**config.mk**
```make
export PLATFORM = ihp-sg13g2
export DESIGN_NAME = exec_mem_unit
export DESIGN_NICKNAME = d
export VERILOG_FILES = /design/src/rtl/exec_mem_pkg.sv /design/src/rtl/exec_mem_alu.sv /design/src/rtl/exec_mem_unit.sv
export SDC_FILE = /design/constraint.sdc
export NUM_CORES = 1
export LEC_CHECK = 0
export CAP_MARGIN = 20
export CORE_ASPECT_RATIO = 1.4
export CORE_MARGIN = 35
export CORE_UTILIZATION = 30
export CTS_BUF_LIST = sg13g2_buf_8
export DETAILED_ROUTE_END_ITERATION = 10
export DONT_BUFFER_PORTS = 1
export PLACE_DENSITY = 0.42
export SLEW_MARGIN = 20
export SYNTH_ARGS = -nofsm -noshare
export SYNTH_HDL_FRONTEND = slang
export SYNTH_SLANG_ARGS = --single-unit
```
**constraint.sdc**
```tcl
create_clock -name clk -period 3.4 [get_ports clk]
set_input_delay 0.34 -clock clk [delete_from_list [all_inputs] [get_ports clk]]
set_output_delay 0.34 -clock clk [all_outputs]
set_load 0.05 [all_outputs]
```
**src/rtl/exec_mem_pkg.sv**
```systemverilog
// Shared definitions for the accumulator CPU execute/memory stage:
// opcodes, FSM states, ALU operation codes and SKIP condition codes.
package exec_mem_pkg;

    localparam logic [3:0] OP_HALT  = 4'h0;
    localparam logic [3:0] OP_ADD   = 4'h1;
    localparam logic [3:0] OP_SUB   = 4'h2;
    localparam logic [3:0] OP_LOAD  = 4'h3;
    localparam logic [3:0] OP_STORE = 4'h4;
    localparam logic [3:0] OP_CLEAR = 4'h5;
    localparam logic [3:0] OP_SKIP  = 4'h6;
    localparam logic [3:0] OP_JUMP  = 4'h7;
    localparam logic [3:0] OP_AND   = 4'h8;
    localparam logic [3:0] OP_OR    = 4'h9;
    localparam logic [3:0] OP_NOT   = 4'hA;
    localparam logic [3:0] OP_JNS   = 4'hB;
    localparam logic [3:0] OP_JUMPI = 4'hC;
    localparam logic [3:0] OP_NOP   = 4'hF;

    localparam logic [1:0] SKIP_NEG   = 2'b00;
    localparam logic [1:0] SKIP_ZERO  = 2'b01;
    localparam logic [1:0] SKIP_POS   = 2'b10;
    localparam logic [1:0] SKIP_CARRY = 2'b11;

    typedef enum logic [1:0] {
        ST_IDLE   = 2'b00,
        ST_MEM_RD = 2'b01,
        ST_MEM_WR = 2'b10,
        ST_HALTED = 2'b11
    } state_e;

    typedef enum logic [2:0] {
        ALU_PASS = 3'd0,
        ALU_ADD  = 3'd1,
        ALU_SUB  = 3'd2,
        ALU_AND  = 3'd3,
        ALU_OR   = 3'd4,
        ALU_NOT  = 3'd5,
        ALU_CLR  = 3'd6
    } alu_op_e;

    function automatic logic is_mem_rd(input logic [3:0] op);
        case (op)
            OP_ADD, OP_SUB, OP_LOAD, OP_AND, OP_OR, OP_JUMPI: is_mem_rd = 1'b1;
            default:                                          is_mem_rd = 1'b0;
        endcase
    endfunction

    function automatic logic is_mem_wr(input logic [3:0] op);
        case (op)
            OP_STORE, OP_JNS: is_mem_wr = 1'b1;
            default:          is_mem_wr = 1'b0;
        endcase
    endfunction

    // LOAD reuses the ALU as a pass-through of the read data
    function automatic alu_op_e alu_sel(input logic [3:0] op);
        case (op)
            OP_ADD:   alu_sel = ALU_ADD;
            OP_SUB:   alu_sel = ALU_SUB;
            OP_AND:   alu_sel = ALU_AND;
            OP_OR:    alu_sel = ALU_OR;
            OP_NOT:   alu_sel = ALU_NOT;
            OP_CLEAR: alu_sel = ALU_CLR;
            default:  alu_sel = ALU_PASS;
        endcase
    endfunction

endpackage

```
**src/rtl/exec_mem_alu.sv**
```systemverilog
// Combinational ALU for the execute/memory stage. Flag generation ({N,Z,C,V})
// exists only when EXEC_MEM_FLAGS_EN is defined; otherwise flags are zero.
module exec_mem_alu
    import exec_mem_pkg::*;
#(
    parameter int DATA_W = 16
) (
    input  logic [2:0]        op,
    input  logic [DATA_W-1:0] a,
    input  logic [DATA_W-1:0] b,
    output logic [DATA_W-1:0] result,
    output logic [3:0]        flags
);

    logic [DATA_W:0] add_ext_s;
    logic [DATA_W:0] sub_ext_s;

    assign add_ext_s = {1'b0, a} + {1'b0, b};
    assign sub_ext_s = {1'b0, a} - {1'b0, b};

    // Result selection
    always_comb begin
        result = a;
        case (alu_op_e'(op))
            ALU_PASS: result = b;
            ALU_ADD:  result = add_ext_s[DATA_W-1:0];
            ALU_SUB:  result = sub_ext_s[DATA_W-1:0];
            ALU_AND:  result = a & b;
            ALU_OR:   result = a | b;
            ALU_NOT:  result = ~a;
            ALU_CLR:  result = {DATA_W{1'b0}};
            default:  result = a;
        endcase
    end

`ifdef EXEC_MEM_FLAGS_EN
    logic carry_s;
    logic ovf_s;

    // C is carry-out for ADD and no-borrow for SUB; every other AC write clears C and V
    always_comb begin
        carry_s = 1'b0;
        ovf_s   = 1'b0;
        case (alu_op_e'(op))
            ALU_ADD: begin
                carry_s = add_ext_s[DATA_W];
                ovf_s   = (a[DATA_W-1] == b[DATA_W-1]) && (add_ext_s[DATA_W-1] != a[DATA_W-1]);
            end
            ALU_SUB: begin
                carry_s = ~sub_ext_s[DATA_W];
                ovf_s   = (a[DATA_W-1] != b[DATA_W-1]) && (sub_ext_s[DATA_W-1] != a[DATA_W-1]);
            end
            default: begin
                carry_s = 1'b0;
                ovf_s   = 1'b0;
            end
        endcase
    end

    assign flags = {result[DATA_W-1], (result == {DATA_W{1'b0}}), carry_s, ovf_s};
`else
    logic unused_carry_s;

    assign unused_carry_s = add_ext_s[DATA_W] ^ sub_ext_s[DATA_W];
    assign flags          = 4'b0000;
`endif

endmodule

```
**src/rtl/exec_mem_unit.sv**
```systemverilog
// Execute/memory stage of the accumulator CPU: runs one decoded instruction per
// handshake against AC and a req/ack data memory. Optional flags: EXEC_MEM_FLAGS_EN.
module exec_mem_unit
    import exec_mem_pkg::*;
#(
    parameter int DATA_W = 16,
    parameter int ADDR_W = 16,
    parameter int OP_W   = 8
) (
    input  logic              clk,
    input  logic              rst,
    input  logic              in_valid,
    output logic              in_ready,
    input  logic [OP_W-1:0]   in_opcode,
    input  logic [ADDR_W-1:0] in_operand,
    input  logic [ADDR_W-1:0] in_pc,
    output logic              mem_req,
    output logic              mem_we,
    output logic [ADDR_W-1:0] mem_addr,
    output logic [DATA_W-1:0] mem_wdata,
    input  logic [DATA_W-1:0] mem_rdata,
    input  logic              mem_ack,
    output logic [DATA_W-1:0] ac,
    output logic              pc_wr_en,
    output logic [ADDR_W-1:0] pc_wr_data,
    output logic              retire,
    output logic              halted,
    output logic [3:0]        flags
);

    localparam logic [ADDR_W-1:0] ADDR_ONE = {{(ADDR_W-1){1'b0}}, 1'b1};
    localparam logic [ADDR_W-1:0] ADDR_TWO = {{(ADDR_W-2){1'b0}}, 2'b10};

    state_e            state_r, state_nxt_s;
    logic [3:0]        op_r, op_nxt_s, dec_op_s;
    logic [ADDR_W-1:0] operand_r, operand_nxt_s;
    logic [DATA_W-1:0] ac_r, ac_nxt_s;
    logic [3:0]        flags_r, flags_nxt_s;
    logic              mem_req_r, mem_req_nxt_s;
    logic              mem_we_r, mem_we_nxt_s;
    logic [ADDR_W-1:0] mem_addr_r, mem_addr_nxt_s;
    logic [DATA_W-1:0] mem_wdata_r, mem_wdata_nxt_s;
    logic              pc_wr_en_r, pc_wr_en_nxt_s;
    logic [ADDR_W-1:0] pc_wr_data_r, pc_wr_data_nxt_s;
    logic              retire_r, retire_nxt_s;
    logic              halted_r, halted_nxt_s;
    logic              ready_s, accept_s, skip_s;
    alu_op_e           alu_op_s;
    logic [DATA_W-1:0] alu_res_s;
    logic [3:0]        alu_flags_s;

    // Opcodes wider than the defined set, or unassigned codes, collapse to NOP
    function automatic logic [3:0] decode_op(input logic [OP_W-1:0] opc);
        logic [OP_W-1:0] hi;
        hi = opc >> 3'd4;
        if (hi != {OP_W{1'b0}}) begin
            decode_op = OP_NOP;
        end else if (opc[3:0] > OP_JUMPI) begin
            decode_op = OP_NOP;
        end else begin
            decode_op = opc[3:0];
        end
    endfunction

    assign dec_op_s = decode_op(in_opcode);
    assign ready_s  = (state_r == ST_IDLE) && !halted_r && !rst;
    assign accept_s = in_valid && ready_s;

    // ALU works on the incoming op in IDLE and on the latched op while waiting for memory
    always_comb begin
        if (state_r == ST_IDLE) begin
            alu_op_s = alu_sel(dec_op_s);
        end else begin
            alu_op_s = alu_sel(op_r);
        end
    end

    exec_mem_alu #(
        .DATA_W (DATA_W)
    ) u_alu (
        .op     (alu_op_s),
        .a      (ac_r),
        .b      (mem_rdata),
        .result (alu_res_s),
        .flags  (alu_flags_s)
    );

    // SKIP condition evaluation against the current AC
    always_comb begin
        case (in_operand[1:0])
            SKIP_NEG:   skip_s = ac_r[DATA_W-1];
            SKIP_ZERO:  skip_s = (ac_r == {DATA_W{1'b0}});
            SKIP_POS:   skip_s = !ac_r[DATA_W-1] && (ac_r != {DATA_W{1'b0}});
`ifdef EXEC_MEM_FLAGS_EN
            SKIP_CARRY: skip_s = flags_r[1];
`else
            SKIP_CARRY: skip_s = 1'b0;
`endif
            default:    skip_s = 1'b0;
        endcase
    end

    // FSM state register
    always_ff @(posedge clk) begin
        if (rst) begin
            state_r <= ST_IDLE;
        end else begin
            state_r <= state_nxt_s;
        end
    end

    // FSM next-state logic
    always_comb begin
        state_nxt_s = state_r;
        case (state_r)
            ST_IDLE: begin
                if (!accept_s) begin
                    state_nxt_s = ST_IDLE;
                end else if (dec_op_s == OP_HALT) begin
                    state_nxt_s = ST_HALTED;
                end else if (is_mem_rd(dec_op_s)) begin
                    state_nxt_s = ST_MEM_RD;
                end else if (is_mem_wr(dec_op_s)) begin
                    state_nxt_s = ST_MEM_WR;
                end else begin
                    state_nxt_s = ST_IDLE;
                end
            end
            ST_MEM_RD, ST_MEM_WR: begin
                if (mem_ack) begin
                    state_nxt_s = ST_IDLE;
                end else begin
                    state_nxt_s = state_r;
                end
            end
            ST_HALTED: state_nxt_s = ST_HALTED;
            default:   state_nxt_s = ST_IDLE;
        endcase
    end

    // FSM output logic: next values of the datapath and output registers
    always_comb begin
        op_nxt_s         = op_r;
        operand_nxt_s    = operand_r;
        ac_nxt_s         = ac_r;
        flags_nxt_s      = flags_r;
        mem_req_nxt_s    = mem_req_r;
        mem_we_nxt_s     = mem_we_r;
        mem_addr_nxt_s   = mem_addr_r;
        mem_wdata_nxt_s  = mem_wdata_r;
        pc_wr_en_nxt_s   = 1'b0;
        pc_wr_data_nxt_s = pc_wr_data_r;
        retire_nxt_s     = 1'b0;
        halted_nxt_s     = halted_r;
        case (state_r)
            ST_IDLE: begin
                if (!accept_s) begin
                    op_nxt_s = op_r;
                end else if (is_mem_rd(dec_op_s)) begin
                    op_nxt_s       = dec_op_s;
                    operand_nxt_s  = in_operand;
                    mem_req_nxt_s  = 1'b1;
                    mem_we_nxt_s   = 1'b0;
                    mem_addr_nxt_s = in_operand;
                end else if (is_mem_wr(dec_op_s)) begin
                    op_nxt_s       = dec_op_s;
                    operand_nxt_s  = in_operand;
                    mem_req_nxt_s  = 1'b1;
                    mem_we_nxt_s   = 1'b1;
                    mem_addr_nxt_s = in_operand;
                    if (dec_op_s == OP_JNS) begin
                        mem_wdata_nxt_s = DATA_W'(in_pc + ADDR_ONE);
                    end else begin
                        mem_wdata_nxt_s = ac_r;
                    end
                end else begin
                    op_nxt_s      = dec_op_s;
                    operand_nxt_s = in_operand;
                    retire_nxt_s  = 1'b1;
                    case (dec_op_s)
                        OP_HALT: halted_nxt_s = 1'b1;
                        OP_CLEAR, OP_NOT: begin
                            ac_nxt_s    = alu_res_s;
                            flags_nxt_s = alu_flags_s;
                        end
                        OP_SKIP: begin
                            pc_wr_en_nxt_s = skip_s;
                            if (skip_s) begin
                                pc_wr_data_nxt_s = in_pc + ADDR_TWO;
                            end else begin
                                pc_wr_data_nxt_s = pc_wr_data_r;
                            end
                        end
                        OP_JUMP: begin
                            pc_wr_en_nxt_s   = 1'b1;
                            pc_wr_data_nxt_s = in_operand;
                        end
                        default: retire_nxt_s = 1'b1;
                    endcase
                end
            end
            ST_MEM_RD, ST_MEM_WR: begin
                if (mem_ack) begin
                    mem_req_nxt_s = 1'b0;
                    retire_nxt_s  = 1'b1;
                    case (op_r)
                        OP_ADD, OP_SUB, OP_AND, OP_OR, OP_LOAD: begin
                            ac_nxt_s    = alu_res_s;
                            flags_nxt_s = alu_flags_s;
                        end
                        OP_JUMPI: begin
                            pc_wr_en_nxt_s   = 1'b1;
                            pc_wr_data_nxt_s = mem_rdata[ADDR_W-1:0];
                        end
                        OP_JNS: begin
                            pc_wr_en_nxt_s   = 1'b1;
                            pc_wr_data_nxt_s = operand_r + ADDR_ONE;
                        end
                        default: retire_nxt_s = 1'b1;
                    endcase
                end else begin
                    mem_req_nxt_s = 1'b1;
                end
            end
            ST_HALTED: halted_nxt_s = 1'b1;
            default:   retire_nxt_s = 1'b0;
        endcase
    end

    // Datapath and output registers; reset abandons any in-flight access
    always_ff @(posedge clk) begin
        if (rst) begin
            op_r         <= OP_NOP;
            operand_r    <= {ADDR_W{1'b0}};
            ac_r         <= {DATA_W{1'b0}};
            flags_r      <= 4'b0000;
            mem_req_r    <= 1'b0;
            mem_we_r     <= 1'b0;
            mem_addr_r   <= {ADDR_W{1'b0}};
            mem_wdata_r  <= {DATA_W{1'b0}};
            pc_wr_en_r   <= 1'b0;
            pc_wr_data_r <= {ADDR_W{1'b0}};
            retire_r     <= 1'b0;
            halted_r     <= 1'b0;
        end else begin
            op_r         <= op_nxt_s;
            operand_r    <= operand_nxt_s;
            ac_r         <= ac_nxt_s;
            flags_r      <= flags_nxt_s;
            mem_req_r    <= mem_req_nxt_s;
            mem_we_r     <= mem_we_nxt_s;
            mem_addr_r   <= mem_addr_nxt_s;
            mem_wdata_r  <= mem_wdata_nxt_s;
            pc_wr_en_r   <= pc_wr_en_nxt_s;
            pc_wr_data_r <= pc_wr_data_nxt_s;
            retire_r     <= retire_nxt_s;
            halted_r     <= halted_nxt_s;
        end
    end

    assign in_ready   = ready_s;
    assign mem_req    = mem_req_r;
    assign mem_we     = mem_we_r;
    assign mem_addr   = mem_addr_r;
    assign mem_wdata  = mem_wdata_r;
    assign ac         = ac_r;
    assign pc_wr_en   = pc_wr_en_r;
    assign pc_wr_data = pc_wr_data_r;
    assign retire     = retire_r;
    assign halted     = halted_r;
    assign flags      = flags_r;

endmodule

```
* Yosys cells after proc, flatten, opt, wreduce, memory -nomap -nowiden *
Index checks and enable logic that the tools add are counted.

storage, ports and cells
  register bits = 95
  output and inout port bits = 74

operators by class
  add/sub/neg operators = 5
  reductions and logical operators = 30
  magnitude comparators = 1
  mux-type cells = 75
  bitwise operators = 4
  equal/unequal tests = 44

operator list
  cell                   count
  $mux 16                14
  $pmux 16 s2            4
  $pmux 16 s7            1
  $eq 4x4->1 const B     10
  $pmux 3 s6             2
  $add 16x1->16 const B  2
  $mux 1                 32
  $mux 4                 8
  $eq 4x3->1 const B     5
  $add 16x16->16         1
  $add 16x2->16 const B  1
  $and 16x16->16         1
  $eq 4x2->1 const B     4
  $logic_not 16->1       1
  $not 16->16            1
  $or 16x16->16          1
  $reduce_bool 16->1     1
  $sub 16x16->16         1
  $mux 2                 5
  $ne 2x2->1 const B     5
  $pmux 1 s2             5
  $eq 3x3->1 const B     3
  $eq 2x2->1 const B     4
  $eq 4x1->1 const B     2
  other kinds (28)       45

* Longest topological paths before layout *
Gate-level depths: netlist of the first run.

  depth after elaboration = 18
  mapped depth = 19

* By module *
Synthesis of the first run repeated with hierarchy kept, for this count alone.

unflattened totals
  cells, all modules = 1133
  area, all modules = 14860.9 um2

by module, submodules not included
  module         cells each  area an instance (um2)  times used
  exec_mem_unit  705         10659.4                 1
  exec_mem_alu   428         4201.5                  1

* Least setup slack after synthesis of the first run *
No wires, ideal clock.

  kind = input -> register
  start = in in_opcode[6]
  end = reg ac_r[15] (netlist: ac[15])
  path buffers = 3
  stages on the path = 17
  data required time = 3.283 ns
  path slack = 0.895 ns
  data arrival time = 2.388 ns
  cells stage by stage = nor4_2 buf_8 nand2_2 a21o_1 a221oi_1 buf_4 nor2_1 xor2_1 a221oi_1 a21o_1 buf_2 nor4_1 nor4_1 or4_1 a22oi_1 mux2_1 nand2_1

on the way
  longest elaborated chain between the ends = 12

ends and longest elaborated chain
  what                                      line                                      text
  start, declared                           exec_mem_unit.sv:14                       input logic [OP_W-1:0] in_opcode,
  $reduce_bool 8->1 *                       exec_mem_unit.sv:56                       if (hi != {OP_W{1'b0}}) begin
  $mux 4 *                                  exec_mem_unit.sv:56
  $eq 4x3->1, or another cell as far along  exec_mem_pkg.sv:58, exec_mem_unit.sv:180
  $pmux 3 s6                                exec_mem_pkg.sv:58                        case (op)
  $mux 3                                    exec_mem_unit.sv:71                       if (state_r == ST_IDLE) begin
  $eq 3x3->1, or another cell as far along  exec_mem_alu.sv:24                        case (alu_op_e'(op))
  $pmux 16 s7                               exec_mem_alu.sv:24
  $mux 16                                   exec_mem_unit.sv:180                      case (dec_op_s)
  $mux 16                                   exec_mem_unit.sv:165                      end else if (is_mem_wr(dec_op_s)) begin
  $mux 16                                   exec_mem_unit.sv:159                      end else if (is_mem_rd(dec_op_s)) begin
  $mux 16                                   exec_mem_unit.sv:157                      if (!accept_s) begin
  $pmux 16 s2                               exec_mem_unit.sv:155                      case (state_r)
  end signal, assigned                      exec_mem_unit.sv:235                      ac_r <= {DATA_W{1'b0}};
  end signal, assigned                      exec_mem_unit.sv:248                      ac_r <= ac_nxt_s;
  end, declared                             exec_mem_unit.sv:37                       logic [DATA_W-1:0] ac_r, ac_nxt_s;

Every way passes the cells marked *; elsewhere a longest branch is shown, timed or not. The select of a mux whose other input is x is not followed.
A chain may end at the register's enable or synchronous reset.

* Final worst setup path of the first run *
  start = reg state_r[1]
  end = reg ac_r[14] (netlist: ac[14])

on the way
  longest elaborated chain between the ends = 9

ends and longest elaborated chain
  what                                      line                                                            text
  start, declared                           exec_mem_unit.sv:34                                             state_e state_r, state_nxt_s;
  start signal, assigned                    exec_mem_unit.sv:108                                            state_r <= state_nxt_s;
  $logic_not 2->1                           exec_mem_unit.sv:66, exec_mem_unit.sv:71, exec_mem_unit.sv:155
  $mux 3                                    exec_mem_unit.sv:71
  $eq 3x3->1, or another cell as far along  exec_mem_alu.sv:24
  $pmux 16 s7                               exec_mem_alu.sv:24
  $mux 16                                   exec_mem_unit.sv:180
  $mux 16                                   exec_mem_unit.sv:165
  $mux 16                                   exec_mem_unit.sv:159
  $mux 16                                   exec_mem_unit.sv:157
  $pmux 16 s2                               exec_mem_unit.sv:155

Several ways; a longest one is shown, not always the timed one. The select of a mux whose other input is x is not followed.

==> impl_metrics.prom, run 1 <==
# TYPE chip_impl_metric gauge
chip_impl_info{name="status",value="finished with violations"} 1
chip_impl_info{name="failed_checks",value="max-fanout violations"} 1
chip_impl_metric{name="power_density",unit="nW/µm²"} 158
chip_impl_info{name="crit_path_top_delay_cell",value="sg13g2_a221oi_1"} 1
chip_impl_info{name="synth_largest_area_cell",value="sg13g2_dfrbpq_1"} 1
chip_impl_info{name="rsz0062_at_grt",value="false"} 1
chip_impl_info{name="critPathKind",value="reg -> reg"} 1
chip_impl_metric{name="drv_cap",unit=""} 0
chip_impl_metric{name="via_count_of_the_first_global_routing_pass",unit=""} 7275
chip_impl_metric{name="r2r_slack",unit="ns"} 0.44
chip_impl_metric{name="grt_util_all_layers",unit=""} 0.0656
chip_impl_info{name="cell_family_contributing_the_most_delay_on_the_critical_path",value="compound AO/OA/AOI/OAI gates"} 1
chip_impl_metric{name="worstPathMaxFanout",unit=""} 8
chip_impl_metric{name="totalPowerFinal",unit="mW"} 2.31
chip_impl_metric{name="insertion_delay",unit="ns"} 0.25
chip_impl_metric{name="final-seq-area",unit="µm²"} 4460
chip_impl_metric{name="die_area",unit="µm²"} 82200
chip_impl_metric{name="netlist_instances",unit=""} 1106
chip_impl_info{name="timing.critical_path.cells",value="buf_1, nor2_2, nand2_2, a21o_1, a221oi_1, buf_8, buf_1, o21ai_1, o21ai_1, a221oi_1, a21o_1, nor4_1, nor4_1, or4_1, nand2_1, a221oi_1, a221oi_1"} 1
chip_impl_info{name="cts_tree",value="built"} 1
chip_impl_info{name="timing.critical_path.to_type",value="flop"} 1
chip_impl_metric{name="final-hold-violation-count",unit=""} 0
chip_impl_metric{name="synthesis.area_per_instance",unit="µm²"} 12.7
chip_impl_metric{name="clock_sinks",unit=""} 91
chip_impl_metric{name="multiInputGateArea",unit="µm²"} 8270
chip_impl_metric{name="ant_nets",unit=""} 0
chip_impl_metric{name="globalplace.congestion",unit=""} 0.507
chip_impl_metric{name="clock_skew",unit="ns"} 0.0119
chip_impl_metric{name="area_growth_synth_to_finish",unit="%"} 4.29
chip_impl_metric{name="fmaxAchievable",unit="GHz"} 0.337
chip_impl_metric{name="fin_crit_sh",unit=""} 0.872
chip_impl_metric{name="core",unit="µm²"} 45500
chip_impl_metric{name="detail_route.drc_violations",unit=""} 0
chip_impl_metric{name="die-width",unit="µm"} 253
chip_impl_metric{name="worst_slew_pin_slew",unit="ns"} 0.602
chip_impl_metric{name="final_area",unit="µm²"} 14600
chip_impl_metric{name="fin_setup_tns",unit="ns"} 0
chip_impl_info{name="cp-start-kind",value="flop"} 1
chip_impl_metric{name="num_antenna_cells",unit=""} 0
chip_impl_info{name="cpMostUsedCell",value="sg13g2_a221oi_1"} 1
chip_impl_metric{name="max-clock-path-buffers",unit=""} 2
chip_impl_metric{name="synth-seq-area-share",unit=""} 0.319
chip_impl_metric{name="worst-endpoint-arrival",unit="ns"} 3.07
chip_impl_metric{name="cts_setup_buffers",unit=""} 0
chip_impl_metric{name="worst_slack",unit="ns"} 0.435
chip_impl_metric{name="yosysWarningCount",unit=""} 1
chip_impl_metric{name="mappedNetlistArea",unit="µm²"} 14000
chip_impl_metric{name="cts_hold_buffers",unit=""} 0
chip_impl_metric{name="wl",unit="mm"} 41.6
chip_impl_metric{name="leakagePower",unit="nW"} 1940
chip_impl_metric{name="fraction_of_layout_cells_with_a_size_suffix_above_1",unit=""} 0.0314
chip_impl_metric{name="drt_first_pass_iters",unit=""} 4
chip_impl_info{name="synth-main-ff-cell",value="sg13g2_dfrbpq_1"} 1
chip_impl_metric{name="synth-seq-cells",unit=""} 91
chip_impl_metric{name="dp_hpwl",unit="mm"} 34.3
chip_impl_metric{name="slew_violations",unit=""} 0
chip_impl_metric{name="cts-buffers-inserted",unit=""} 17
chip_impl_metric{name="worst-endpoint-required",unit="ns"} 3.51
chip_impl_metric{name="filler_cell_count",unit=""} 3203
chip_impl_metric{name="post-route-min-period",unit="ns"} 2.96
chip_impl_metric{name="slowest_delay",unit="ns"} 0.40
chip_impl_metric{name="rows",unit=""} 66
chip_impl_metric{name="number_of_antenna_violations_at_the_first_check_in_global_routing",unit=""} 0
chip_impl_metric{name="dieHeight",unit="µm"} 326
chip_impl_metric{name="start_util",unit=""} 0.308
chip_impl_metric{name="maximum_number_of_pins_on_one_net_before_global_route_repair",unit=""} 93
chip_impl_metric{name="nNetsFinal",unit=""} 1235
chip_impl_metric{name="detail_route.vias_per_cell",unit=""} 6.33
chip_impl_metric{name="starting_drc_count_in_detailed_routing",unit=""} 408
chip_impl_metric{name="vias",unit=""} 7451
chip_impl_metric{name="n_tap_cell",unit=""} 0
chip_impl_metric{name="final-setup-viol-count",unit=""} 0
chip_impl_metric{name="grt_overflow_total",unit=""} 0
chip_impl_metric{name="clk_pin_slew",unit="ns"} 0.04
chip_impl_metric{name="number_of_gates_resized_after_cts",unit=""} 0
chip_impl_metric{name="place.port_buffers",unit=""} 0
chip_impl_metric{name="htree_num_levels",unit=""} 4
chip_impl_info{name="clock_tree.root_cell",value="sg13g2_buf_8"} 1
chip_impl_metric{name="ir_drop",unit="V"} 0.00245
chip_impl_metric{name="yosys.area.top_type_share",unit=""} 0.319
chip_impl_metric{name="max_fanout_violation_count",unit=""} 1
chip_impl_metric{name="critical_path_buf_inv_count",unit=""} 3
chip_impl_metric{name="area_after_dpl",unit="µm²"} 14200
chip_impl_metric{name="placement.setup.worst_slack",unit="ns"} 0.343
chip_impl_metric{name="routed_length_per_placed_instance",unit="µm"} 35.4
chip_impl_info{name="min-delay-path-class",value="in -> reg"} 1
chip_impl_metric{name="grt_pass1_wl",unit="mm"} 59.1
chip_impl_info{name="largest_cells_by_area_after_synthesis",value="sg13g2_dfrbpq_1 32%, sg13g2_nand2_1 9.1%, sg13g2_a21oi_1 8.2%, sg13g2_o21ai_1 6.2%, sg13g2_nor2_1 5.4%"} 1
chip_impl_metric{name="slew_headroom",unit=""} 0.760
chip_impl_metric{name="final_core_util",unit=""} 0.321
chip_impl_metric{name="synth_cell_types",unit=""} 41
chip_impl_metric{name="boundaryPins",unit=""} 134
## layout by cell type (no fill, tap or decap), drive strengths merged
cell and instances:
nand2 176, xor2 32, tielo 4, buf 91, mux2 11, dfrbpq 91
a221oi 13, or2 15, xnor2 46, or4 6, or3 4, mux4 1
nand3b 8, and4 1, tiehi 91, nor4 17, a21o 11, a22oi 23
nor2b 38, nor3 36, inv 36, o21ai 95, and3 8, nand2b 19
nor2 105, nand3 27, and2 33, a21oi 128, nand4 12
## where the power goes
group,switching [mW],internal (mW)
Clock,0.308,0.369
Sequential,0.0101,1.46
Combinational,0.101,0.0673
## sequential cells by signal (all words and copies together), names as in the netlist
signal / count
ac: 16
halted: 1
mem_addr: 16
mem_req: 1
mem_wdata: 16
mem_we: 1
op_r: 4
operand_r: 16
pc_wr_data: 16
pc_wr_en: 1
retire: 1
state_r: 2
## layout make-up
type                            instances  share of cell area
Clock buffer                           17              0.0275
Timing Repair Buffer                   74              0.0395
Clock inverter                          5             0.00186
Inverter                               31              0.0119
Sequential cell                        91               0.305
Tie cell                               95              0.0472
Multi-Input combinational cell        865               0.567
## per-stage QoR
stage | instances | hold slack (ns)
floorplan | 1199 | 0.278
global placement | 1156 | 0.287
detailed placement | 1156 | 0.298
CTS | 1178 | 0.152
global route | 1178 | 0.158
finish | 1178 | 0.164
## kinds of logic after synthesis
kind of cell | after synthesis | share of synthesized area
buffers and inverters | 148 | 0.0896
other | 2 | 0.00104
xor gates and xnor gates | 78 | 0.0809
muxes | 12 | 0.0170
DFF | 91 | 0.319
AOI/OAI and AO/OA | 270 | 0.186
and+or+nand+nor | 505 | 0.307
## Yosys cell counts, types with 2 or more instances
cell type	count
sg13g2_dfrbpq_1	91
sg13g2_and2_1	33
sg13g2_and3_1	8
sg13g2_buf_1	97
sg13g2_nand2_1	175
sg13g2_buf_4	5
sg13g2_or2_1	15
sg13g2_o21ai_1	95
sg13g2_buf_2	5
sg13g2_a21oi_1	127
sg13g2_xor2_1	32
sg13g2_nor2b_1	34
sg13g2_nor4_1	15
sg13g2_or4_2	3
sg13g2_nor2b_2	4
sg13g2_nor3_1	35
sg13g2_a221oi_1	13
sg13g2_nand3_1	27
sg13g2_nor4_2	2
sg13g2_or3_1	4
sg13g2_inv_1	30
sg13g2_xnor2_1	46
sg13g2_nand2b_1	19
sg13g2_nor2_1	104
sg13g2_a21o_1	11
sg13g2_nand4_1	12
sg13g2_buf_8	9
sg13g2_mux2_1	11
sg13g2_a22oi_1	23
sg13g2_or4_1	3
sg13g2_nand3b_1	8
## layer usage
layer	up-vias	GRT usage	routed length, µm
Metal1	3835	-	-
Metal2	3472	0.166	22800
Metal3	144	0.0997	17600
Metal4	0	0.00330	1250
Metal5	-	0	0
## final timing paths
path                         startpoint                          to  depth (start not counted)
max             state_r[1]$_SDFFE_PP0P_         ac[14]$_SDFFE_PP0P_                         17
min reg2reg  operand_r[11]$_SDFFE_PP0P_  operand_r[11]$_SDFFE_PP0P_                          2
min                                 rst  pc_wr_data[0]$_SDFFE_PP0P_                          1
max reg2reg     state_r[1]$_SDFFE_PP0P_         ac[14]$_SDFFE_PP0P_                         17
No activity file was read; power rests on OpenSTA's default activity.
==> run 2: changes to the inputs <==
--- a/config.mk
+++ b/config.mk
@@ -16,4 +16,5 @@
 export SLEW_MARGIN = 20
 export SYNTH_ARGS = -nofsm -noshare
 export SYNTH_HDL_FRONTEND = slang
+export SYNTH_HIERARCHICAL = 1
 export SYNTH_SLANG_ARGS = --single-unit
==> run 2 against run 1 <==
  * The flow still finishes with violations (max-fanout violations)
  * Clock skew down 0.0044 ns
  * Hold slack lost 0.0055 ns
  * Critical path depth grew 7
  * Total power increased by 3.2%
  * Utilization up 0.64 points
  * Die area rose by 4.7%
  * Synthesized area grew 6.2%
  * Flip-flop and latch count grew 4
  * Register-to-register slack got worse by 0.17 ns
  * Critical path type unchanged
  * Highest routed layer is now Metal5
==> impl_metrics.prom, run 2 <==
# TYPE chip_impl_metric gauge
chip_impl_metric{name="rows",unit=""} 68
chip_impl_metric{name="power_density",unit="nW/µm²"} 151
chip_impl_metric{name="drv_cap",unit=""} 0
chip_impl_metric{name="worst-endpoint-arrival",unit="ns"} 3.26
chip_impl_metric{name="detail_route.vias_per_cell",unit=""} 6.55
chip_impl_metric{name="clock_skew",unit="ns"} 0.00757
chip_impl_info{name="clock_tree.root_cell",value="sg13g2_buf_8"} 1
chip_impl_metric{name="insertion_delay",unit="ns"} 0.25
chip_impl_metric{name="placement.setup.worst_slack",unit="ns"} 0.0744
chip_impl_metric{name="clk_pin_slew",unit="ns"} 0.04
chip_impl_metric{name="critical_path_buf_inv_count",unit=""} 4
chip_impl_info{name="synth_largest_area_cell",value="sg13g2_dfrbpq_1"} 1
chip_impl_info{name="ys_top_cells_by_count",value="142 x sg13g2_nand2_1, 123 x sg13g2_o21ai_1, 113 x sg13g2_a21oi_1"} 1
chip_impl_info{name="timing.critical_path.cells",value="inv_1, nand2_1, o21ai_1, a22oi_1, o21ai_1, buf_2, nor2b_2, buf_1, a21oi_1, o21ai_1, a221oi_1, buf_1, nand3_1, nand4_1, nand3_1, a21o_2, a221oi_1, nand3b_1, o21ai_1, nand2_1, a221oi_1, nand3_1, mux2_1, and2_1"} 1
chip_impl_info{name="crit_path_top_delay_cell",value="sg13g2_dfrbpq_1"} 1
chip_impl_metric{name="cts_hold_buffers",unit=""} 0
chip_impl_metric{name="final-setup-viol-count",unit=""} 0
chip_impl_metric{name="yosys.area.top_type_share",unit=""} 0.313
chip_impl_metric{name="worstPathMaxFanout",unit=""} 7
chip_impl_metric{name="slew_violations",unit=""} 0
chip_impl_metric{name="die_area",unit="µm²"} 86000
chip_impl_metric{name="htree_num_levels",unit=""} 4
chip_impl_metric{name="final_area",unit="µm²"} 15800
chip_impl_metric{name="grt_util_all_layers",unit=""} 0.0699
chip_impl_metric{name="n_tap_cell",unit=""} 0
chip_impl_metric{name="cts-buffers-inserted",unit=""} 17
chip_impl_info{name="startpoint",value="op_r[0]$_SDFFE_PP1P_"} 1
chip_impl_metric{name="post-route-min-period",unit="ns"} 3.13
chip_impl_metric{name="final-instance-count-excl-fill",unit=""} 1243
chip_impl_info{name="final_common_cell",value="sg13g2_nand2_1"} 1
chip_impl_metric{name="globalplace.congestion",unit=""} 0.516
chip_impl_metric{name="wl",unit="mm"} 46.2
chip_impl_info{name="mostFrequentLayoutCells",value="142 x sg13g2_nand2_1, 123 x sg13g2_o21ai_1, 112 x sg13g2_a21oi_1"} 1
chip_impl_info{name="reg2reg_from",value="op_r[0]$_SDFFE_PP1P_"} 1
chip_impl_metric{name="cp.depth",unit=""} 24
chip_impl_metric{name="reg2reg_depth",unit=""} 24
chip_impl_info{name="min-delay-path-class",value="in -> reg"} 1
chip_impl_metric{name="grt_overflow_total",unit=""} 0
chip_impl_metric{name="synth-seq-area-share",unit=""} 0.313
chip_impl_metric{name="leakagePower",unit="nW"} 2060
chip_impl_metric{name="max_fanout_violation_count",unit=""} 1
chip_impl_metric{name="via_count_of_the_first_global_routing_pass",unit=""} 7757
chip_impl_metric{name="fmaxAchievable",unit="GHz"} 0.319
chip_impl_info{name="cp-start-kind",value="flop"} 1
chip_impl_metric{name="area_after_dpl",unit="µm²"} 15300
chip_impl_info{name="yosys.cell_count.top_type",value="sg13g2_nand2_1"} 1
chip_impl_metric{name="final-hold-violation-count",unit=""} 0
chip_impl_metric{name="netlist_instances",unit=""} 1133
chip_impl_metric{name="mappedNetlistArea",unit="µm²"} 14900
chip_impl_metric{name="worst-endpoint-required",unit="ns"} 3.53
chip_impl_metric{name="worst_slew_pin_slew",unit="ns"} 0.765
chip_impl_info{name="largest_cells_by_area_after_synthesis",value="sg13g2_dfrbpq_1 31%, sg13g2_o21ai_1 7.5%, sg13g2_nand2_1 6.9%, sg13g2_a21oi_1 6.9%, sg13g2_xnor2_1 5.5%"} 1
chip_impl_info{name="worst_setup_path_endpoint",value="ac[15]$_SDFFE_PP0P_"} 1
chip_impl_metric{name="nNetsFinal",unit=""} 1304
chip_impl_metric{name="fin_worst_hold_slack",unit="ns"} 0.158
chip_impl_metric{name="numPlacedInstances",unit=""} 1223
chip_impl_metric{name="number_of_antenna_violations_at_the_first_check_in_global_routing",unit=""} 0
chip_impl_metric{name="r2r_slack",unit="ns"} 0.27
chip_impl_metric{name="clock_sinks",unit=""} 95
chip_impl_metric{name="totalPowerFinal",unit="mW"} 2.39
chip_impl_info{name="status",value="finished with violations"} 1
chip_impl_metric{name="ant_nets",unit=""} 0
chip_impl_info{name="failed_checks",value="max-fanout violations"} 1
chip_impl_metric{name="dieHeight",unit="µm"} 333
chip_impl_metric{name="detail_route.drc_violations",unit=""} 0
chip_impl_metric{name="fraction_of_layout_cells_with_a_size_suffix_above_1",unit=""} 0.0362
chip_impl_metric{name="maximum_number_of_pins_on_one_net_before_global_route_repair",unit=""} 70
chip_impl_info{name="timing.rr.end",value="ac[15]$_SDFFE_PP0P_"} 1
chip_impl_info{name="cts_tree",value="built"} 1
chip_impl_info{name="critPathKind",value="reg -> reg"} 1
chip_impl_metric{name="slew_headroom",unit=""} 0.695
chip_impl_metric{name="synth-seq-cells",unit=""} 95
chip_impl_metric{name="final_core_util",unit=""} 0.327
chip_impl_metric{name="dp_hpwl",unit="mm"} 37.8
chip_impl_metric{name="slowest_delay",unit="ns"} 0.24
chip_impl_info{name="synth-main-ff-cell",value="sg13g2_dfrbpq_1"} 1
chip_impl_info{name="cpMostUsedCell",value="sg13g2_o21ai_1"} 1
chip_impl_info{name="rsz0062_at_grt",value="false"} 1
chip_impl_metric{name="synth_cell_types",unit=""} 40
chip_impl_metric{name="worst_slack",unit="ns"} 0.265
chip_impl_metric{name="core",unit="µm²"} 48200
chip_impl_metric{name="place.port_buffers",unit=""} 0
chip_impl_metric{name="starting_drc_count_in_detailed_routing",unit=""} 639
chip_impl_metric{name="routed_length_per_placed_instance",unit="µm"} 37.1
chip_impl_metric{name="fin_crit_sh",unit=""} 0.922
chip_impl_info{name="timing.critical_path.to_type",value="flop"} 1
chip_impl_metric{name="synthesis.area_per_instance",unit="µm²"} 13.1
chip_impl_metric{name="die-width",unit="µm"} 258
chip_impl_metric{name="start_util",unit=""} 0.308
chip_impl_metric{name="drt_first_pass_iters",unit=""} 5
chip_impl_metric{name="ir_drop",unit="V"} 0.0105
chip_impl_info{name="cell_family_contributing_the_most_delay_on_the_critical_path",value="compound AO/OA/AOI/OAI gates"} 1
chip_impl_metric{name="yosysWarningCount",unit=""} 4
chip_impl_metric{name="num_antenna_cells",unit=""} 0
chip_impl_metric{name="boundaryPins",unit=""} 134
chip_impl_metric{name="vias",unit=""} 8139
chip_impl_metric{name="area_growth_synth_to_finish",unit="%"} 6.18
chip_impl_metric{name="grt_pass1_wl",unit="mm"} 65.2
chip_impl_metric{name="max-clock-path-buffers",unit=""} 2
chip_impl_metric{name="fin_setup_tns",unit="ns"} 0
-- run 2: changes by cell type after synthesis, moves of 15 or more --
cell	delta
sg13g2_nand2_1	-33
sg13g2_nor2_1	-24
sg13g2_mux2_1	+24
sg13g2_o21ai_1	+28
sg13g2_nor2b_1	-24
sg13g2_a21o_1	+15
-- run 2: timing repair --
item,CTS,global route
endpoints found under the hold margin,0,0
endpoints found under the setup margin,0,5
resized for setup,0,2
setup buffers,0,2
-- run 2: logic make-up (layout without fill, tap and decap cells) --
group           Yosys count  in the layout  share of synthesized area
mux                      35             35                     0.0427
compound gates          313            313                      0.211
buf+inv                 152            165                     0.0812
xor+xnor                 89             89                     0.0869
flops                    95             95                      0.313
simple gates            447            447                      0.264
other cells               2             99                   0.000977
-- run 2: how the worst min path moves through the flow --
| stage | cells past startpoint | from | slack (ns) | to |
|---|---|---|---|---|
| 6_report | 1 | rst | 0.16 | operand_r[8]$_SDFFE_PP0P_ |
| 5_1_grt | 1 | mem_ack | 0.15 | mem_req$_SDFFE_PP0P_ |
| 4_1_cts | 1 | mem_ack | 0.16 | mem_req$_SDFFE_PP0P_ |
| 3_5_place_dp | 2 | operand_r[15]$_SDFFE_PP0P_ | 0.30 | operand_r[15]$_SDFFE_PP0P_ |
| 3_3_place_gp | 2 | operand_r[15]$_SDFFE_PP0P_ | 0.30 | operand_r[15]$_SDFFE_PP0P_ |
| 2_1_floorplan | 2 | operand_r[15]$_SDFFE_PP0P_ | 0.29 | operand_r[15]$_SDFFE_PP0P_ |
-- run 2: layout make-up --
class	count	area (µm²)
flip-flops and latches	95	4650
clock inverters	1	5.44
repair buffers	108	791
clock buffers	17	401
tie cells	99	719
fillers	3342	32500
multi-input cells	884	9000
inverters	39	214
-- run 2: per-layer routing --
layer	routed length, µm	track usage	vias up
Metal1	-	-	4087
Metal2	26000	0.187	3858
Metal3	18800	0.100	192
Metal4	1400	0.000246	2
Metal5	16	0	-
-- run 2: report_power, final --
group / switching (mW) / internal [mW]
logic: 0.107 / 0.0712
registers: 0.0104 / 1.52
clock network: 0.313 / 0.366
total: 0.431 / 1.95
-- run 2: worst register-to-register path, delay by kind of cell (launching register included) --
| family | cells | stage delay [ns] |
|---|---|---|
| and+or+nand+nor | 9 | 1.06 |
| DFF | 1 | 0.24 |
| buffers and inverters | 4 | 0.45 |
| muxes | 1 | 0.12 |
| AOI/OAI and AO/OA | 10 | 1.15 |
==> run 3: changes to the inputs <==
--- a/config.mk
+++ b/config.mk
@@ -7,7 +7,7 @@
 export LEC_CHECK = 0
 export CAP_MARGIN = 20
 export CORE_ASPECT_RATIO = 1.4
-export CORE_MARGIN = 35
+export CORE_MARGIN = 20
 export CORE_UTILIZATION = 30
 export CTS_BUF_LIST = sg13g2_buf_8
 export DETAILED_ROUTE_END_ITERATION = 10
==> run 3 against run 2 <==
  * The flow still finishes with violations (max-fanout violations)
  * Clock skew up 0.0024 ns
  * Combinational power is essentially flat
  * Maximum frequency rose by 0.40%
  * Global-route usage rose by 1.3 points
  * Clock-buffer cell count unchanged
  * Non-clock buffer count unchanged
  * Sequential share of layout area about the same
  * Flip-flop and latch count stayed put
==> impl_metrics.prom, run 3 (synthesized netlist as in run 2, its figures left out) <==
# TYPE chip_impl_metric gauge
chip_impl_info{name="status",value="finished with violations"} 1
chip_impl_info{name="failed_checks",value="max-fanout violations"} 1
chip_impl_metric{name="die_area",unit="µm²"} 69200
chip_impl_info{name="critPathKind",value="reg -> reg"} 1
chip_impl_metric{name="htree_num_levels",unit=""} 4
chip_impl_metric{name="reg2reg_depth",unit=""} 22
chip_impl_metric{name="via_count_of_the_first_global_routing_pass",unit=""} 7840
chip_impl_metric{name="vias",unit=""} 8122
chip_impl_metric{name="maximum_number_of_pins_on_one_net_before_global_route_repair",unit=""} 70
chip_impl_metric{name="wl",unit="mm"} 43.7
chip_impl_metric{name="clock_skew",unit="ns"} 0.0100
chip_impl_metric{name="leakagePower",unit="nW"} 2040
chip_impl_metric{name="power_switching_share",unit=""} 0.181
chip_impl_metric{name="numPlacedInstances",unit=""} 1223
chip_impl_metric{name="insertion_delay",unit="ns"} 0.25
chip_impl_metric{name="worst-endpoint-required",unit="ns"} 3.54
chip_impl_metric{name="worst_slack",unit="ns"} 0.277
chip_impl_metric{name="n_tap_cell",unit=""} 0
chip_impl_info{name="cp-start-kind",value="flop"} 1
chip_impl_metric{name="number_of_antenna_violations_at_the_first_check_in_global_routing",unit=""} 0
chip_impl_metric{name="fmaxAchievable",unit="GHz"} 0.320
chip_impl_metric{name="detail_route.drc_violations",unit=""} 0
chip_impl_metric{name="post-route-min-period",unit="ns"} 3.12
chip_impl_metric{name="num_antenna_cells",unit=""} 0
chip_impl_metric{name="max_fanout_violation_count",unit=""} 1
chip_impl_metric{name="worstPathMaxFanout",unit=""} 7
chip_impl_metric{name="fraction_of_layout_cells_with_a_size_suffix_above_1",unit=""} 0.0378
chip_impl_metric{name="detail_route.vias_per_cell",unit=""} 6.53
chip_impl_metric{name="ant_nets",unit=""} 0
chip_impl_metric{name="rows",unit=""} 68
chip_impl_info{name="min-delay-path-class",value="in -> reg"} 1
chip_impl_metric{name="slew_headroom",unit=""} 0.716
chip_impl_metric{name="clkPwrFrac",unit=""} 0.286
chip_impl_metric{name="place.port_buffers",unit=""} 0
chip_impl_metric{name="clock_sinks",unit=""} 95
chip_impl_metric{name="grt_util_all_layers",unit=""} 0.0829
chip_impl_info{name="mostFrequentLayoutCells",value="142 x sg13g2_nand2_1, 123 x sg13g2_o21ai_1, 113 x sg13g2_a21oi_1"} 1
chip_impl_info{name="timing.critical_path.to_type",value="flop"} 1
chip_impl_metric{name="nNetsFinal",unit=""} 1304
chip_impl_metric{name="power_density",unit="nW/µm²"} 151
chip_impl_metric{name="fin_worst_hold_slack",unit="ns"} 0.155
chip_impl_info{name="cts_tree",value="built"} 1
chip_impl_metric{name="cell_internal_pwr",unit="mW"} 1.95
chip_impl_metric{name="worst-endpoint-arrival",unit="ns"} 3.26
chip_impl_metric{name="drt_first_pass_iters",unit=""} 5
chip_impl_metric{name="ir_drop",unit="V"} 0.00308
chip_impl_metric{name="final-hold-violation-count",unit=""} 0
chip_impl_metric{name="drv_cap",unit=""} 0
chip_impl_metric{name="clk_pin_slew",unit="ns"} 0.04
chip_impl_metric{name="cts-buffers-inserted",unit=""} 17
chip_impl_metric{name="slew_violations",unit=""} 0
chip_impl_metric{name="filler_cell_count",unit=""} 3381
chip_impl_metric{name="starting_drc_count_in_detailed_routing",unit=""} 439
chip_impl_metric{name="placement.setup.worst_slack",unit="ns"} 0.0636
chip_impl_metric{name="dp_hpwl",unit="mm"} 35.3
chip_impl_metric{name="totalPowerFinal",unit="mW"} 2.39
chip_impl_metric{name="core",unit="µm²"} 48200
chip_impl_metric{name="grt_pass1_wl",unit="mm"} 62.6
chip_impl_metric{name="grt_overflow_total",unit=""} 0
chip_impl_metric{name="p_sw",unit="mW"} 0.431
chip_impl_metric{name="dieHeight",unit="µm"} 303
chip_impl_metric{name="combinationalPowerShare",unit=""} 0.074
chip_impl_metric{name="routed_length_per_placed_instance",unit="µm"} 35.1
chip_impl_metric{name="worst_slew_pin_slew",unit="ns"} 0.711
chip_impl_metric{name="final-instance-count-excl-fill",unit=""} 1243
chip_impl_metric{name="area_growth_synth_to_finish",unit="%"} 6.24
chip_impl_metric{name="die-width",unit="µm"} 228
chip_impl_metric{name="fin_crit_sh",unit=""} 0.918
chip_impl_metric{name="max-clock-path-buffers",unit=""} 2
chip_impl_metric{name="start_util",unit=""} 0.308
chip_impl_info{name="clock_tree.root_cell",value="sg13g2_buf_8"} 1
chip_impl_metric{name="boundaryPins",unit=""} 134
chip_impl_info{name="final_common_cell",value="sg13g2_nand2_1"} 1
chip_impl_metric{name="whs_path_depth",unit=""} 1
chip_impl_metric{name="final-setup-viol-count",unit=""} 0
chip_impl_metric{name="pwr-share-seq",unit=""} 0.640
chip_impl_metric{name="globalplace.congestion",unit=""} 0.492
chip_impl_metric{name="cts_hold_buffers",unit=""} 0
## run 3: changes by cell type in the layout (fill, tap and decap cells not counted)
cell / previous run / this run
sg13g2_buf_2: 4 / 5
sg13g2_buf_4: 0 / 1
sg13g2_a21oi_1: 112 / 113
sg13g2_nand2b_1: 29 / 28
sg13g2_buf_1: 104 / 102
sg13g2_a21oi_2: 2 / 1
sg13g2_nand2b_2: 0 / 1
## run 3: final cells by class
class / instances / area [µm²] / share of cell area
Clock buffer: 17 / 401 / 0.0254
Clock inverter: 1 / 5.44 / 0.000345
Inverter: 39 / 214 / 0.0136
Multi-Input combinational cell: 884 / 9000 / 0.570
Sequential cell: 95 / 4650 / 0.295
Tie cell: 99 / 719 / 0.0455
Timing Repair Buffer: 108 / 800 / 0.0507
## run 3: what timing repair did
action	4_1_cts	5_1_grt
gates resized for setup	0	4
setup buffers	0	2
endpoints found under the setup margin	0	5
## run 3: worst max-delay path: stages, from the launching register on
cell             delay (ns)
sg13g2_dfrbpq_1        0.25
sg13g2_inv_1           0.10
sg13g2_nand2_1         0.07
sg13g2_o21ai_1         0.09
sg13g2_a22oi_1         0.08
sg13g2_o21ai_1         0.10
sg13g2_buf_2           0.12
sg13g2_nor2b_2         0.19
sg13g2_a22oi_1         0.13
sg13g2_xnor2_1         0.19
sg13g2_and2_1          0.12
sg13g2_a221oi_1        0.15
sg13g2_nand4_1         0.13
sg13g2_nand3_1         0.09
sg13g2_a21o_2          0.15
sg13g2_a221oi_1        0.05
sg13g2_nand3b_1        0.21
sg13g2_o21ai_1         0.17
sg13g2_nand2_1         0.14
sg13g2_a221oi_1        0.17
sg13g2_nand3_1         0.11
sg13g2_mux2_1          0.12
sg13g2_and2_1          0.08
## run 3: per-stage QoR
stage	cell area, µm²	TNS (ns)	utilization
2_1_floorplan	15600	0	-
3_3_place_gp	15400	0	0.318
3_5_place_dp	15400	0	0.318
4_1_cts	15800	0	0.327
5_1_grt	15800	-0.000218	0.327
6_report	15800	0	0.327
## run 3: per-layer routing
layer   vias to the layer above  GRT usage  part of all wire  wire length, µm
Metal5                        -          0                 0                0
Metal4                        0    0.00106             0.027             1170
Metal3                      171      0.120              0.40            17600
Metal2                     3866      0.220              0.57            24800
Metal1                     4085          -                 -                -
## run 3: final timing paths
path | slack (ns) | endpoint | start
worst min-delay path | 0.15 | mem_addr[9]$_SDFFE_PP0P_ | rst
worst max register to register | 0.28 | ac[15]$_SDFFE_PP0P_ | op_r[0]$_SDFFE_PP1P_
worst min register to register | 0.32 | operand_r[15]$_SDFFE_PP0P_ | operand_r[15]$_SDFFE_PP0P_
worst max-delay path | 0.28 | ac[15]$_SDFFE_PP0P_ | op_r[0]$_SDFFE_PP1P_
## run 3: power groups by stage
| stage | sequential, mW | clock [mW] | combinational, mW |
|---|---|---|---|
| after floorplan | 1.54 | 0 | 0.162 |
| after global placement | 1.54 | 0 | 0.174 |
| after detailed placement | 1.54 | 0 | 0.173 |
| after CTS | 1.53 | 0.705 | 0.174 |
| after global routing | 1.53 | 0.752 | 0.197 |
| final | 1.53 | 0.683 | 0.177 |
